==> src/rtl/cpu_pkg.sv <==
// Shared definitions for the fetch front end.
// Holds the instruction/address widths, the decoder field positions, the
// fetch FSM state type and the {instr, pc} queue entry layout.
package cpu_pkg;

   localparam int XLEN    = 32;           // instruction word width
   localparam int ADDR_W  = 32;           // byte address width
   localparam int OP_MSB  = 31;
   localparam int OP_LSB  = 26;
   localparam int FC_MSB  = 5;
   localparam int FC_LSB  = 0;
   localparam int ENTRY_W = XLEN + ADDR_W;

   // IDLE: nothing outstanding, BUSY: live request outstanding,
   // DROP: request outstanding whose data must be thrown away
   typedef enum logic [1:0] {
      IDLE = 2'd0,
      BUSY = 2'd1,
      DROP = 2'd2
   } fetch_state_t;

   typedef struct packed {
      logic [XLEN-1:0]   instr;
      logic [ADDR_W-1:0] pc;
   } fetch_entry_t;

endpackage

==> src/rtl/fetch_queue.sv <==
// Small circular FIFO holding fetched {instr, pc} entries.
// Ports: clk, rst (sync, active high), push/din write, pop advances the head,
//        flush empties the queue (priority over push/pop), head is the oldest
//        entry (combinational), count is the occupancy 0..DEPTH.
// The caller guarantees no push when full and no pop when empty.
module fetch_queue #(
   parameter  int DEPTH = 2,
   parameter  int WIDTH = 64,
   localparam int PW    = (DEPTH > 1) ? $clog2(DEPTH) : 1,
   localparam int CW    = $clog2(DEPTH + 1)
) (
   input  logic             clk,
   input  logic             rst,
   input  logic             push,
   input  logic             pop,
   input  logic             flush,
   input  logic [WIDTH-1:0] din,
   output logic [WIDTH-1:0] head,
   output logic [CW-1:0]    count
);

   logic [WIDTH-1:0] mem [DEPTH];
   logic [PW-1:0]    rd_ptr;
   logic [PW-1:0]    wr_ptr;

   function automatic logic [PW-1:0] next_ptr(input logic [PW-1:0] p);
      return (p == PW'(DEPTH - 1)) ? '0 : p + PW'(1);
   endfunction

   assign head = mem[rd_ptr];

   always_ff @(posedge clk) begin
      if (rst) begin
         for (int i = 0; i < DEPTH; i++) mem[i] <= '0;
         rd_ptr <= '0;
         wr_ptr <= '0;
         count  <= '0;
      end else if (flush) begin
         // stale entries stay in storage; only the bookkeeping is cleared
         rd_ptr <= '0;
         wr_ptr <= '0;
         count  <= '0;
      end else begin
         if (push) begin
            mem[wr_ptr] <= din;
            wr_ptr      <= next_ptr(wr_ptr);
         end
         if (pop) rd_ptr <= next_ptr(rd_ptr);
         case ({push, pop})
            2'b10:   count <= count + CW'(1);
            2'b01:   count <= count - CW'(1);
            default: count <= count;
         endcase
      end
   end

endmodule

==> src/rtl/instr_fetch.sv <==
// Instruction fetch stage: issues word fetches to instruction memory, buffers
// up to two returned words with their PCs, and presents the head entry.
// Ports: clk, rst (sync, active high)
//        imem_req/imem_addr out, imem_ack/imem_rdata in (ack completes request)
//        stall (head held), redirect/redirect_pc (flush and restart)
//        instr_valid/instr/op/fc/pc_out/pc_plus4 describe the head entry.
module instr_fetch
   import cpu_pkg::*;
#(
   parameter logic [ADDR_W-1:0] RESET_PC = 32'h0000_0000
) (
   input  logic              clk,
   input  logic              rst,
   output logic              imem_req,
   output logic [ADDR_W-1:0] imem_addr,
   input  logic              imem_ack,
   input  logic [XLEN-1:0]   imem_rdata,
   input  logic              stall,
   input  logic              redirect,
   input  logic [ADDR_W-1:0] redirect_pc,
   output logic              instr_valid,
   output logic [XLEN-1:0]   instr,
   output logic [5:0]        op,
   output logic [5:0]        fc,
   output logic [ADDR_W-1:0] pc_out,
   output logic [ADDR_W-1:0] pc_plus4
);

   fetch_state_t      state;
   logic [ADDR_W-1:0] pc;         // next fetch address
   logic [ADDR_W-1:0] drop_addr;  // address of the killed request still on the bus
   logic [1:0]        count;
   fetch_entry_t      head_e;
   fetch_entry_t      push_e;
   logic              fire;
   logic              push;
   logic              pop;

   // A new fetch starts only with room in the queue; the redirect term keeps
   // a fetch of the stale PC from launching in the cycle the PC is replaced.
   assign imem_req  = !rst && ((state != IDLE) || (count < 2'd2 && !redirect));
   assign imem_addr = (state == DROP) ? drop_addr : pc;

   assign fire   = imem_req && imem_ack;
   assign push   = fire && (state != DROP) && !redirect;
   assign pop    = instr_valid && !stall && !redirect;
   assign push_e = '{instr: imem_rdata, pc: pc};

   fetch_queue #(.DEPTH(2), .WIDTH(ENTRY_W)) u_queue (
      .clk   (clk),
      .rst   (rst),
      .push  (push),
      .pop   (pop),
      .flush (redirect),
      .din   (push_e),
      .head  (head_e),
      .count (count)
   );

   // Head view is forced to zero while in reset, before the entries clear.
   assign instr_valid = !rst && (count != 2'd0);
   assign instr       = rst ? '0 : head_e.instr;
   assign pc_out      = rst ? '0 : head_e.pc;
   assign op          = instr[OP_MSB:OP_LSB];
   assign fc          = instr[FC_MSB:FC_LSB];
   assign pc_plus4    = pc_out + 32'd4;

   always_ff @(posedge clk) begin
      if (rst) begin
         state     <= IDLE;
         pc        <= RESET_PC;
         drop_addr <= '0;
      end else if (redirect) begin
         pc <= redirect_pc;
         case (state)
            BUSY: begin
               if (fire) state <= IDLE;
               else begin
                  // the bus still owes us this address; remember it so the
                  // request stays stable until its ack arrives
                  state     <= DROP;
                  drop_addr <= pc;
               end
            end
            DROP:    state <= fire ? IDLE : DROP;
            default: state <= IDLE;
         endcase
      end else begin
         case (state)
            IDLE: begin
               if (imem_req) begin
                  if (imem_ack) pc <= pc + 32'd4;
                  else          state <= BUSY;
               end
            end
            BUSY: begin
               if (imem_ack) begin
                  pc    <= pc + 32'd4;
                  state <= IDLE;
               end
            end
            DROP:    if (imem_ack) state <= IDLE;
            default: state <= IDLE;
         endcase
      end
   end

endmodule

==> config.mk <==
export PLATFORM = asap7
export DESIGN_NAME = instr_fetch
export DESIGN_NICKNAME = d
export VERILOG_FILES = /design/src/rtl/cpu_pkg.sv /design/src/rtl/fetch_queue.sv /design/src/rtl/instr_fetch.sv
export SDC_FILE = /design/constraint.sdc
export NUM_CORES = 1
export LEC_CHECK = 0
export ABC_AREA = 0
export BUFFER_PORTS_ARGS = -buffer_cell BUFx4_ASAP7_75t_R
export CAP_MARGIN = 25
export CORE_MARGIN = 1
export CORE_UTILIZATION = 50
export CORNER = BC
export DETAILED_ROUTE_END_ITERATION = 12
export PLACE_DENSITY = 0.7
export SLEW_MARGIN = 10
export SYNTH_ARGS = -nofsm -noshare
export SYNTH_HDL_FRONTEND = slang
export SYNTH_HIERARCHICAL = 1
export SYNTH_MINIMUM_KEEP_SIZE = 0
export SYNTH_SLANG_ARGS = --single-unit
==> constraint.sdc <==
# times in ps, capacitances in fF
create_clock -name clk -period 370 [get_ports clk]
set_input_delay 55.5 -clock clk [delete_from_list [all_inputs] [get_ports clk]]
set_output_delay 55.5 -clock clk [all_outputs]
set_load 2 [all_outputs]
* Word level (Yosys, flattened, before mapping)
Memory sizes are Yosys's and may differ from the RTL's. A register that Yosys moved wholly into a read port is not among the register bits.
Cells that the tools add are included.
** Storage, ports and cells
- Register bits after elaboration :: 70
- Bits in writable memories :: 128
- Bits of input ports :: 69
- Output and inout bits :: 142
- Logic and storage cells :: 74
- Memories kept :: 1
** Memories
- u_queue.mem :: words 2, bits a word 64, read ports 1, clocked after memory_dff 1, wr ports 2, line fetch_queue.sv:22 : logic [WIDTH-1:0] mem [DEPTH];
** Cells by class
- $add $sub $neg :: 6
- $lt $le $gt $ge :: 1
- Equal/unequal tests :: 8
- Muxes and demuxes :: 28
- Bitwise gates (word level) :: 1
- Reduce and logical (&&, ||, !) cells :: 23
** Operator list (number)
- two-way mux 32 bit :: 6
- adder 32 x 3 -> 32 bit, second input constant :: 2
- two-way mux 64 bit :: 1
- case mux 32 bit (2 select lines) :: 1
- OR reduction 64 bit :: 1
- two-way mux 1 bit :: 12
- two-way mux 2 bit :: 6
- logical AND 1 bit :: 8
- case mux 2 bit (2 select lines) :: 2
- inequality test 3 bit, second input constant :: 2
- AND reduction 3 bit :: 2
- nonzero test 2 bit :: 3
- == test 2 x 1 -> 1 bit, second input constant :: 2
- == test 2 bit, second input constant :: 2
- OR reduction 2 bit :: 2
- logical NOT 1 bit :: 3
- inequality test 3 x 1 -> 1 bit, second input constant :: 1
- nonzero test 3 bit :: 1
- adder 1 bit, second input constant :: 2
- adder 2 x 1 -> 2 bit, second input constant :: 1
- logical NOT 2 bit :: 1
- < comparator 2 bit, second input constant :: 1
- inequality test 2 bit, second input constant :: 1
- AND reduction 2 bit :: 1
- other kinds (3) :: 3

* Logic depth before layout (Yosys ltp)
Gate-level depths: netlist (run 1).
- Depth after elaboration :: 13
- Depth in mapped cells :: 11
- Gate-level depth less buffers :: 8

* Hierarchy
The synthesis (run 1) kept the hierarchy.
** Modules (own cells, without submodules)
- fetch_queue :: times used 1, cells each 659, area an instance 88.719 um2, sequential area each 38.783 um2
- instr_fetch :: times used 1, cells each 678, area an instance 76.851 um2, sequential area each 19.246 um2

* Worst setup path before layout (run 1)
No wires, ideal clock.
- Kind :: register to output
- Start :: register with a tool-made name
- End :: output port pc_plus4[30]
- Arrival time :: 277.5 ps
- Data required time :: 314.5 ps
- Slack :: 37.0 ps
- Stages on the path, launching flop included :: 11
- Path buffers :: 3
- Cell sequence :: DFFHQNx1 > BUFx2 > BUFx2 > NAND2x1 > OA21x2 > AND3x1 > AND4x1 > BUFx2 > AND5x1 > AND4x1 > XOR2x2
** RTL lines
- end, declared :: line instr_fetch.sv:26 : output logic [ADDR_W-1:0] pc_plus4

==> metrics.md, run 1 <==
| Metric | Value |
|---|---|
| DRC | 0 |
| DIE HEIGHT | about 20 um |
| M3 GRT Util | 19.0% |
| DP HPWL | approximately 2.5 mm |
| Mapped Nets | approximately 1400 |
| Util after Layout | 58.9% |
| Longest Clk Path Bufs | 2 |
| Max-slew violation count | 0 |
| RSZ-0062 raised after global routing | yes |
| Avg Cell Area, Syn | 0.124 sq um |
| Crit Path Max Fanout | 7 |
| Largest net degree at the start of global routing | 129 |
| Status | finished, violations left |
| Crit Reg-Reg Startpoint | state[0]$_SDFFE_PP0P_ |
| Max cap viols | 0 |
| Final Cycle Share | 103% |
| CP Depth | 10 |
| Worst-Skew Late Latency | 65 ps |
| CP max stage delay | 53 ps |
| Post-route ant nets | 0 |
| Fmax achieved | 2630 MHz |
| CTS root buf | BUFx4 |
| Initial Utilization | 50.4% |
| Hold Path Stages | 3 |
| HP Start | redirect_pc[11] |
| Syn-to-layout area delta | 16.7% |
| Routed vias | 12300 |
| Slowest CP cell | DFFHQNx3 |
| Minimum clock period | 380 ps |
| Commonest cells after routing, fill and taps aside | NAND2x1 (243), DFFHQNx1 (198), BUFx4 (197), OA211x2 (173), INVx1 (140) |
| Place WS | 25.7 ps |
| Critical path required time | roughly 310 ps |
| Sequential fraction of the synthesis area | between 30% and 40% |
| Max-slew headroom | 48.1% |
| Syn Std Cell Area | between 150 and 200 sq um |
| Synthesized flop and latch total | 199 |
| Worst Setup Start Kind | flop |
| Clock skew | 4.40 ps |
| 1st-pass router iterations | 4 |
| Routed WL | 3.55 mm |
| Total Die Area | about 400 sq um |
| Global-route wire length before repair | 5.51 mm |
| Power Density | 9140 nW/um^2 |
| Grt M2 use | 26.5% |
| Min-Delay Endpoint | pc[11]$_SDFFE_PP0P_ |
| Distinct cell type count after synthesis | 37 |
| Gr busiest metal | M2 |
| Tot GR Track Use | 10.3% |
| Slew @ Worst Pin | 166 ps |
| Num rows | 67 |
| Type of the most critical hold path | primary input to flop |
| Total gr overflow | 0 |
| Nets | 1571 |
| CP cell instances | BUFx6f, BUFx12f, NAND2x1, OA21x2, AND3x1, AND3x1, AND4x2, AND5x2, XOR2x2, BUFx6f |
| Final Power | about 1800 uW |
| Core box area | 328 sq um |
| Hold_buf cts | 0 |
| Most common cell after layout, fill and taps aside | NAND2x1 |
| VDD IR-drop max | 0.00375 V |
| Placed inst area | 182 sq um |
| Inserted Diodes | 0 |
| H-tree levels | 4 |
| Syn. warnings | 33 |
| RePlAce Congestion | ~0.55 |
| IO Count | 211 |
| Top delay family on crit path | simple AND/OR/NAND/NOR gates |
| Final instance area | roughly 190 sq um |
| Starting DRT DRC Count | 389 |
| CTS tree | built |
| PnR worst setup slack | -10.5 ps |
| Sink Count | 199 |
| R2R cell count | 8 |
| TritonCTS buffer count | 17 |
| Setup crit end kind | output pin |
| Vias per inst | 7.44 |
| WS Path Type | flop to output pin |
| Number of I/O port buffers | 210 |
| Critical Path AT | 325 ps |
| R2r setup slk | 79 ps |
| CP bufs+invs | 3 |
| Final hold vios | 0 |
| Global-route M4 utilization | 2.81% |
| Failing checks | negative setup slack |
| Register clock-pin slew on the reported worst setup and hold paths | 15 ps |
| Syn Inst Count | approximately 1300 |
| Proportion of layout cells with a drive suffix above 1 | 50.6% |
| Die X | 20.2 um |
| LEAKAGE | 0.143 uW |
| WL/cell | 2.16 um |
| RR Endpoint | u_queue/mem[1][50]$_SDFFCE_PN0P_ |
| Final setup viols | 16 |
| Vias in the first global route | 10700 |
==> registers in the layout (all words and copies together), names as in the netlist, named ones only <==
register / count
drop_addr: 32
state: 2
u_queue/mem: 128
u_queue/count: 2
u_queue/wr_ptr: 1
pc: 32
u_queue/rd_ptr: 1
==> through the flow <==
stage	hold WS (ps)	std cells	setup TNS (ps)
3_5_place_dp	50.4	1588	0
6_report	8.37	1649	-89.1
2_1_floorplan	50.1	1337	0
4_1_cts	7.49	1643	-176
3_3_place_gp	50.1	1588	0
5_1_grt	5.02	1649	-284
==> synth_stat cells (all sizes together) <==
cell	count	share of area, %
NOR3	2	0.19
AO21	12	0.63
XNOR2	15	1.5
INV	143	3.8
OR3	56	3.2
OAI21	6	0.42
OR2	5	0.28
XOR2	21	2.0
AND5	9	0.63
AOI21	17	1.2
AO22	5	0.40
AOI22	3	0.26
OA21	135	8.3
NOR2	12	0.63
BUF	124	7.4
AO221	1	0.088
AND2	83	4.4
DFFHQN	199	35
AO32	1	0.070
NAND2	248	13
OR4	22	1.4
AND3	21	1.1
OA31	1	0.13
OA211	173	12
AOI211	2	0.21
OR5	8	0.57
AOI221	1	0.12
AND4	12	0.74
==> per-layer routing <==
| layer | part of all wire, % | wire length, um |
|---|---|---|
| M7 | 0 | 0 |
| M6 | 0 | 0 |
| M5 | 2.5 | 90 |
| M4 | 9.3 | 332 |
| M3 | 46 | 1630 |
| M2 | 42 | 1500 |
==> worst register-to-register path: stages (launching register included) <==
cell,delay [ps]
DFFHQNx1,50
OA211x2,36
NOR2x1,10
AND4x1,34
INVx3,11
OR3x4,59
BUFx3,50
NAND2x1,12
OA211x2,20
==> logic make-up (layout without fill, tap and decap cells) <==
group           count (synthesis)  after routing  synth area share [%]
simple gates                  478            478                  26.2
buf+inv                       267            445                  11.2
compound gates                357            357                  24.0
flops                         199            199                  35.0
xor+xnor                       36             36                  3.49
==> cell type report <==
cell class,instances,area (sq um)
Clock buffer,20,4.16
Multi-Input combinational cell,871,90.0
Fill cell,1736,135
Inverter,143,6.31
Timing Repair Buffer,270,28.8
Sequential cell,199,58.1
Tap cell,134,3.91
Clock inverter,12,1.88
==> power breakdown <==
| group | total, uW | leakage (uW) | internal (uW) | switching (uW) |
|---|---|---|---|---|
| Clock | 676 | 0.00499 | 342 | 334 |
| Sequential | 860 | 0.0328 | 837 | 22.7 |
| Combinational | 231 | 0.105 | 124 | 106 |
==> worst max-delay path by stage <==
| stage | start | end | slack [ps] |
|---|---|---|---|
| 2_1_floorplan | flop | pc_plus4[30] | 37 |
| 3_3_place_gp | flop | pc_plus4[30] | 30 |
| 3_5_place_dp | flop | pc_plus4[30] | 26 |
| 4_1_cts | flop | pc_plus4[31] | -18 |
| 5_1_grt | flop | pc_plus4[30] | -21 |
| 6_report | flop | pc_plus4[31] | -10 |
==> repair_timing <==
item,4_1_cts,5_1_grt
gates resized for setup,52,7
setup buffers,22,3
endpoints found under the setup margin,22,21
gates cloned,1,3
pin swaps,33,5
Note: power is estimated with default switching activity, not from simulation.
==> run 2: changes to the inputs <==
--- a/config.mk
+++ b/config.mk
@@ -8,6 +8,7 @@
 export ABC_AREA = 0
 export BUFFER_PORTS_ARGS = -buffer_cell BUFx4_ASAP7_75t_R
 export CAP_MARGIN = 25
+export CORE_ASPECT_RATIO = 0.5
 export CORE_MARGIN = 1
 export CORE_UTILIZATION = 50
 export CORNER = BC
==> run 2 against run 1 <==
  * Register-to-register slack barely moved
  * Critical path type unchanged
  * Cell area rose by 0.63%
  * The run still ends with negative setup slack unresolved
  * Largest cell class unchanged
  * Routed wire length rose by 3.2%
  * Largest power group is now clock
  * Die area rose by 1.1%
  * Flip-flop and latch count did not move
==> metrics.md, run 2 (synthesis gave the netlist of run 1 again) <==
| Metric | Value |
|---|---|
| Minimum clock period | 382 ps (+1.55 ps) |
| VDD IR-drop max | 0.00466 V (+24%) |
| Final Cycle Share | 103% (+0.42 points) |
| CP bufs+invs | 2 (-1) |
| WL M2 | 1.42 mm (-5.3%) |
| Number of I/O port buffers | 210 (unchanged) |
| Worst-Skew Late Latency | 61 ps (-4 ps) |
| Critical path required time | 315 ps (about the same) |
| Final setup viols | 19 (+3) |
| Max-slew headroom | 52.9% (+4.8 points) |
| Type of the most critical hold path | primary input to flop |
| Gr busiest metal | M2 |
| Inserted Diodes | 0 (unchanged) |
| Status | finished, violations left |
| CTS tree | built |
| Setup crit end kind | output pin |
| Vias per inst | 7.66 (+2.9%) |
| Clk network pwr share | 45.2% (+6.9 points) |
| Gate power share | 11.7% (-1.4 points) |
| Largest net degree at the start of global routing | 93 (-28%) |
| Critical Path AT | 327 ps (+2 ps) |
| Sink Count | 199 (unchanged) |
| Nets | 1567 (-0.25%) |
| Post-route ant nets | 0 (unchanged) |
| Failing checks | negative setup slack |
| Worst Setup Start Kind | flop |
| Grt M2 use | 24.3% (-2.2 points) |
| LEAKAGE | 0.144 uW (+1.2%) |
| Crit Reg-Reg Startpoint | state[0]$_SDFFE_PP0P_ |
| Total Die Area | 412 sq um (+1.1%) |
| R2r setup slk | 79 ps (about the same) |
| TritonCTS buffer count | 17 (unchanged) |
| Switch share | 23.8% (-2.4 points) |
| Part of the power in registers | 43.2% (-5.5 points) |
| Total gr overflow | 0 (unchanged) |
| Global-route wire length before repair | 5.68 mm (+3.1%) |
| Slowest CP cell | DFFHQNx3 |
| IO Count | 211 (unchanged) |
| Global-route M4 utilization | 2.88% (+0.065 points) |
| RR Endpoint | u_queue/mem[0][33]$_SDFFCE_PN0P_ |
| Clock skew | 5.90 ps (+1.50 ps) |
| Final instance area | 194 sq um (+0.63%) |
| R2R cell count | 8 (unchanged) |
| Largest register FFs | 128 (unchanged) |
| Top Registers | u_queue/mem (128), drop_addr (32), pc (32) |
| M3 GRT Util | 20.8% (+1.8 points) |
| Die X | 27.7 um (+37%) |
| # fillers | 1667 (-4.0%) |
| Final hold vios | 0 (unchanged) |
| Fmax achieved | 2620 MHz (-0.41%) |
| Initial Utilization | 50.8% (+0.32 points) |
| Tot GR Track Use | 10.5% (+0.14 points) |
| H-tree levels | 4 (unchanged) |
| Top delay family on crit path | simple AND/OR/NAND/NOR gates |
| Max cap viols | 0 (unchanged) |
| NetSw | 477 uW (+3.0%) |
| Core box area | 326 sq um (-0.62%) |
| Power Density | 10300 nW/um^2 (+12%) |
| CP max stage delay | 63 ps (+10 ps) |
| RePlAce Congestion | 0.571 (+4.2%) |
| Proportion of layout cells with a drive suffix above 1 | 50.6% (about the same) |
| Slew @ Worst Pin | 151 ps (-15.4 ps) |
| WS Path Type | flop to output pin |
| Cell Int Power | 1520 uW (+17%) |
| Syn-to-layout area delta | 17.4% |
| Commonest cells after routing, fill and taps aside | NAND2x1 (246), DFFHQNx1 (198), BUFx4 (193), OA211x2 (173), INVx1 (140) |
| Hold Path Stages | 3 (unchanged) |
| Setup TNS | -98.0 ps (-8.88 ps) |
| Register clock-pin slew on the reported worst setup and hold paths | 12 ps (-3 ps) |
| Longest Clk Path Bufs | 2 (unchanged) |
| Max-slew violation count | 0 (unchanged) |
| PnR worst setup slack | -12.0 ps (-1.55 ps) |
| Vias in the first global route | 11100 (+3.4%) |
| Crit Path Max Fanout | 8 (+1) |
| Starting DRT DRC Count | 401 (+3.1%) |
| WL/cell | 2.25 um (+4.5%) |
| Min-Delay Endpoint | pc[20]$_SDFFE_PP0P_ |
| Biggest register | u_queue/mem |
| Most common cell after layout, fill and taps aside | NAND2x1 |
| Util after Layout | 59.6% (+0.74 points) |
| M4 Wirelength | 327 um (-1.5%) |
| HP Start | redirect_pc[20] |
| Routed vias | 12500 (+1.7%) |
| RSZ-0062 raised after global routing | yes |
| M3 wire len | 1.77 mm (+8.5%) |
| Num rows | 47 (-30%) |
| CTS root buf | BUFx8 |
| DRC | 0 (unchanged) |
| Routed WL | 3.67 mm (+3.2%) |
| DP HPWL | 2.60 mm (+3.5%) |
| Final Power | 2000 uW (+13%) |
| DIE HEIGHT | 14.9 um (-26%) |
| Placed inst area | 181 sq um (-0.53%) |
| 1st-pass router iterations | 4 (unchanged) |
| CP cell instances | BUFx6f, NAND2x2, OA21x2, AND3x4, AND3x4, AND4x2, AND4x1, XOR2x2, BUFx6f |
run 2: cell count changes in the layout (fill, tap and decap cells not counted), sizes merged:
cell     change
INV          -3
BUF          +2
CKINVDC      -3
run 2: final cells by class:
cell class	count	area, sq um	share of cell area (%)
Clock buffer	26	7.10	3.65
Timing Repair Buffer	266	28.4	14.6
Inverter	143	6.31	3.25
Clock inverter	6	0.583	0.300
Tap cell	118	3.44	1.77
Multi-Input combinational cell	871	90.5	46.5
Sequential cell	199	58.1	29.9
run 2: per-stage QoR:
stage               hold slack, ps  instances  setup WS, ps
detailed placement            50.9       1567          26.3
floorplan                     50.1       1337          37.0
global placement              51.0       1567          30.5
CTS                           6.52       1624         -7.21
global route                  10.6       1629         -17.3
finish                        12.2       1629         -12.0
run 2: timing repair:
action,in CTS,in global routing
hold buffers,0,0
pin swaps,30,10
setup buffers,23,5
endpoints found under the setup margin,19,21
gates cloned,2,0
resized for setup,48,14
run 2: worst max path at each step:
| stage | start | endpoint | slack [ps] | depth (start not counted) |
|---|---|---|---|---|
| floorplan | flop | pc_plus4[30] | 37 | 10 |
| global placement | flop | pc_plus4[30] | 31 | 9 |
| detailed placement | flop | pc_plus4[30] | 26 | 9 |
| CTS | flop | pc_plus4[27] | -7 | 9 |
| global route | flop | pc_plus4[27] | -17 | 9 |
| finish | flop | pc_plus4[27] | -12 | 9 |
run 2: power by group through the flow:
| stage | Combinational [uW] | Sequential (uW) | Clock (uW) |
|---|---|---|---|
| 5_1_grt | 243 | 863 | 930 |
| 4_1_cts | 233 | 863 | 906 |
| 2_1_floorplan | 165 | 881 | 0 |
| 6_report | 234 | 863 | 903 |
| 3_5_place_dp | 230 | 887 | 0 |
| 3_3_place_gp | 228 | 887 | 0 |
run 2: layer usage:
metal | up-vias | share of wire [%]
M1 | 4822 | -
M2 | 6662 | 39
M3 | 784 | 48
M4 | 210 | 8.9
M5 | 0 | 4.1
M6 | 0 | 0
M7 | - | 0
run 2: worst register-to-register path, delay by kind of cell (launching register included):
kind,cells,stage delay [ps]
AOI/OAI and AO/OA,2,57
buffers and inverters,2,59
and+or+nand+nor,4,118
DFF,1,50
==> run 3: changes to the inputs <==
==> constraint.sdc (replaced) <==
# times in ps, capacitances in fF
create_clock -name clk -period 370 [get_ports clk]
set_input_delay 37 -clock clk [delete_from_list [all_inputs] [get_ports clk]]
set_output_delay 37 -clock clk [all_outputs]
set_load 2 [all_outputs]
==> run 3 against run 2 <==
  * The flow still finishes with violations (negative setup slack)
  * Routed wire length rose by 0.33%
  * Clock-buffer cell count rose by 3
  * Hold slack got worse by 10 ps
  * Combinational power rose by 2%
  * First-iteration DRC count fell by 11%
  * Flip-flop and latch count did not move
  * Critical path depth did not move
==> metrics.md, run 3 (synthesis gave the netlist of run 1 again) <==
| Metric | Value |
|---|---|
| Status | finished, violations left |
| Failing checks | negative setup slack |
| Area taken by flip-flops and latches | 58.1 sq um (unchanged) |
| Syn-to-layout area delta | 16.9% |
| Type of the most critical hold path | primary input to flop |
| Minimum clock period | 370 ps (-11.6 ps) |
| WS Path Type | flop to output pin |
| Routed vias | 12600 (+0.62%) |
| CP endpoint | pc_plus4[30] |
| DRC | 0 (unchanged) |
| Top Registers | u_queue/mem (128), drop_addr (32), pc (32) |
| CTS root buf | BUFx8 |
| Final hold vios | 0 (unchanged) |
| Core box area | 326 sq um (unchanged) |
| Setup crit end kind | output pin |
| Initial Utilization | 50.8% (unchanged) |
| Clock skew | 9.71 ps (+3.81 ps) |
| Inserted Diodes | 0 (unchanged) |
| Crit Path Max Fanout | 17 (+9) |
| Number of I/O port buffers | 210 (unchanged) |
| Cell Int Power | 1520 uW (about the same) |
| H-tree levels | 4 (unchanged) |
| Part of the power in registers | 43.5% (+0.3 points) |
| TritonCTS buffer count | 17 (unchanged) |
| Nets | 1587 (+1.3%) |
| RSZ-0062 raised after global routing | yes |
| Register clock-pin slew on the reported worst setup and hold paths | 11 ps (about the same) |
| WL/cell | 2.23 um (-0.89%) |
| Max cap viols | 0 (unchanged) |
| Biggest register | u_queue/mem |
| Largest register FFs | 128 (unchanged) |
| Starting DRT DRC Count | 358 (-11%) |
| Num rows | 47 (unchanged) |
| Power Density | 10300 nW/um^2 (-0.23%) |
| Multi-input logic area | 89.7 sq um (-0.89%) |
| PnR worst setup slack | -0.430 ps (+11.6 ps) |
| Final setup viols | 1 (-18) |
| Worst-Skew Late Latency | 64 ps (+3 ps) |
| Largest net degree at the start of global routing | 60 (-35%) |
| Clk network pwr share | 44.5% (-0.7 points) |
| DIE HEIGHT | 14.9 um (unchanged) |
| CP Depth | 9 (unchanged) |
| VDD IR-drop max | 0.00492 V (+5.6%) |
| # fillers | 1740 (+4.4%) |
| Tot GR Track Use | 10.6% (+0.15 points) |
| CTS tree | built |
| Slew @ Worst Pin | 141 ps (-9.65 ps) |
| DP HPWL | 2.60 mm (+0.13%) |
| Dpl cells | 1565 (-0.13%) |
| R2r setup slk | 69 ps (-10 ps) |
| Crit Reg-Reg Startpoint | u_queue/count[1]$_SDFFE_PP0P_ |
| Most common cell after layout, fill and taps aside | NAND2x1 |
| Fin cells | 1649 (+1.2%) |
| NetSw | 464 uW (-2.7%) |
| Routed WL | 3.68 mm (+0.33%) |
| Top delay family on crit path | simple AND/OR/NAND/NOR gates |
| CP max stage delay | 58 ps (-6 ps) |
| 1st-pass router iterations | 4 (unchanged) |
| Switch share | 23.3% (-0.50 points) |
| RePlAce Congestion | 0.567 (-0.63%) |
| Vias per inst | 7.61 (-0.60%) |
| Vias in the first global route | 11200 (+1.2%) |
| Global-route wire length before repair | 5.74 mm (+1.2%) |
| Final Power | 1990 uW (-0.66%) |
| R2R cell count | 9 (+1) |
| Total gr overflow | 0 (unchanged) |
| Slowest CP cell | DFFHQNx3 |
| Sink Count | 199 (unchanged) |
| Placed inst area | 181 sq um (-0.19%) |
| Critical path required time | 333 ps (+19 ps) |
| Post-route ant nets | 0 (unchanged) |
| RR Endpoint | u_queue/mem[1][55]$_SDFFCE_PN0P_ |
| Gate power share | 12.0% (+0.3 points) |
| Fmax achieved | 2700 MHz (+3.1%) |
| Proportion of layout cells with a drive suffix above 1 | 50.9% (+0.32 points) |
| Total Die Area | 412 sq um (unchanged) |
| IO Count | 211 (unchanged) |
| WHS | 2.20 ps (-10.0 ps) |
| Critical Path AT | 333 ps (+7 ps) |
| Longest Clk Path Bufs | 2 (unchanged) |
| Final instance area | 194 sq um (-0.44%) |
| Max-slew violation count | 0 (unchanged) |
| Max-slew headroom | 55.9% (+3.0 points) |
| CP bufs+invs | 2 (unchanged) |
| Die X | 27.7 um (unchanged) |
| Worst Setup Start Kind | flop |
| Final Cycle Share | 100% (-3.1 points) |
| Commonest cells after routing, fill and taps aside | NAND2x1 (245), BUFx4 (207), DFFHQNx1 (198), OA211x2 (173), INVx1 (140) |
| CP cell instances | BUFx12f, NAND2x1, OA21x2, AND3x1, AND4x2, AND5x2, AND4x1, XOR2x2, BUFx4 |
| LEAKAGE | 0.141 uW (-2.1%) |
[run 3: cell count changes in the layout (fill, tap and decap cells not counted), sizes merged]
cell	change
BUF	+23
INV	-3
[run 3: worst min-delay path by stage]
stage,start,end,slack (ps),depth (start not counted)
global route,imem_rdata[4],u_queue/mem[0][36]$_SDFFCE_PN0P_,0.3,2
finish,redirect_pc[5],pc[5]$_SDFFE_PP0P_,2,4
CTS,imem_rdata[16],u_queue/mem[1][48]$_SDFFCE_PN0P_,0.06,2
detailed placement,drop_addr[20]$_SDFFE_PP0P_,drop_addr[20]$_SDFFE_PP0P_,51,2
floorplan,redirect_pc[11],pc[11]$_SDFFE_PP0P_,39,2
global placement,drop_addr[20]$_SDFFE_PP0P_,drop_addr[20]$_SDFFE_PP0P_,51,2
[run 3: area by class of cell]
type / instances / area share [%]
repair buffers: 286 / 14.7
clock buffers: 29 / 3.77
well taps: 118 / 1.78
clock inverters: 3 / 0.128
flip-flops and latches: 199 / 30.0
multi-input cells: 871 / 46.3
inverters: 143 / 3.26
[run 3: metal layers]
layer	part of all wire (%)	wire, um	GRT usage [%]	up-vias
M2	39	1440	25.2	6745
M6	0	0	0	0
M4	8.3	305	2.46	188
M7	0	0	0	-
M1	-	-	-	4862
M3	49	1800	21.0	760
M5	3.7	136	3.08	0
[run 3: timing repair]
item                                    CTS  global route
gates cloned                              1             0
pin swaps                                 3             8
setup buffers                            11             5
hold endpoints to repair                 28            22
endpoints found under the setup margin   18            10
hold buffers                             23            12
gates resized for setup                   9            13
[run 3: per-stage QoR]
step                TNS [ps]  util, %  worst slack (ps)
floorplan                  0        -              55.5
global placement           0     55.5              31.9
detailed placement         0     55.5              28.9
CTS                        0     58.8             0.637
global route           -30.2     59.3             -8.21
finish                -0.430     59.3            -0.430
[run 3: worst reg2reg max path, stage delays in order (launching register included)]
cell	delay (ps)
DFFHQNx1	36
INVx1	19
OA211x2	31
NOR2x1	10
AND4x1	34
INVx3	10
OR3x4	56
BUFx6f	47
NAND2x1	30
OA211x2	21
[run 3: power groups by stage]
stage	Sequential [uW]	Clock (uW)	Combinational (uW)
floorplan	881	0	165
global placement	887	0	227
detailed placement	887	0	229
CTS	863	889	236
global route	864	915	248
finish	863	884	239
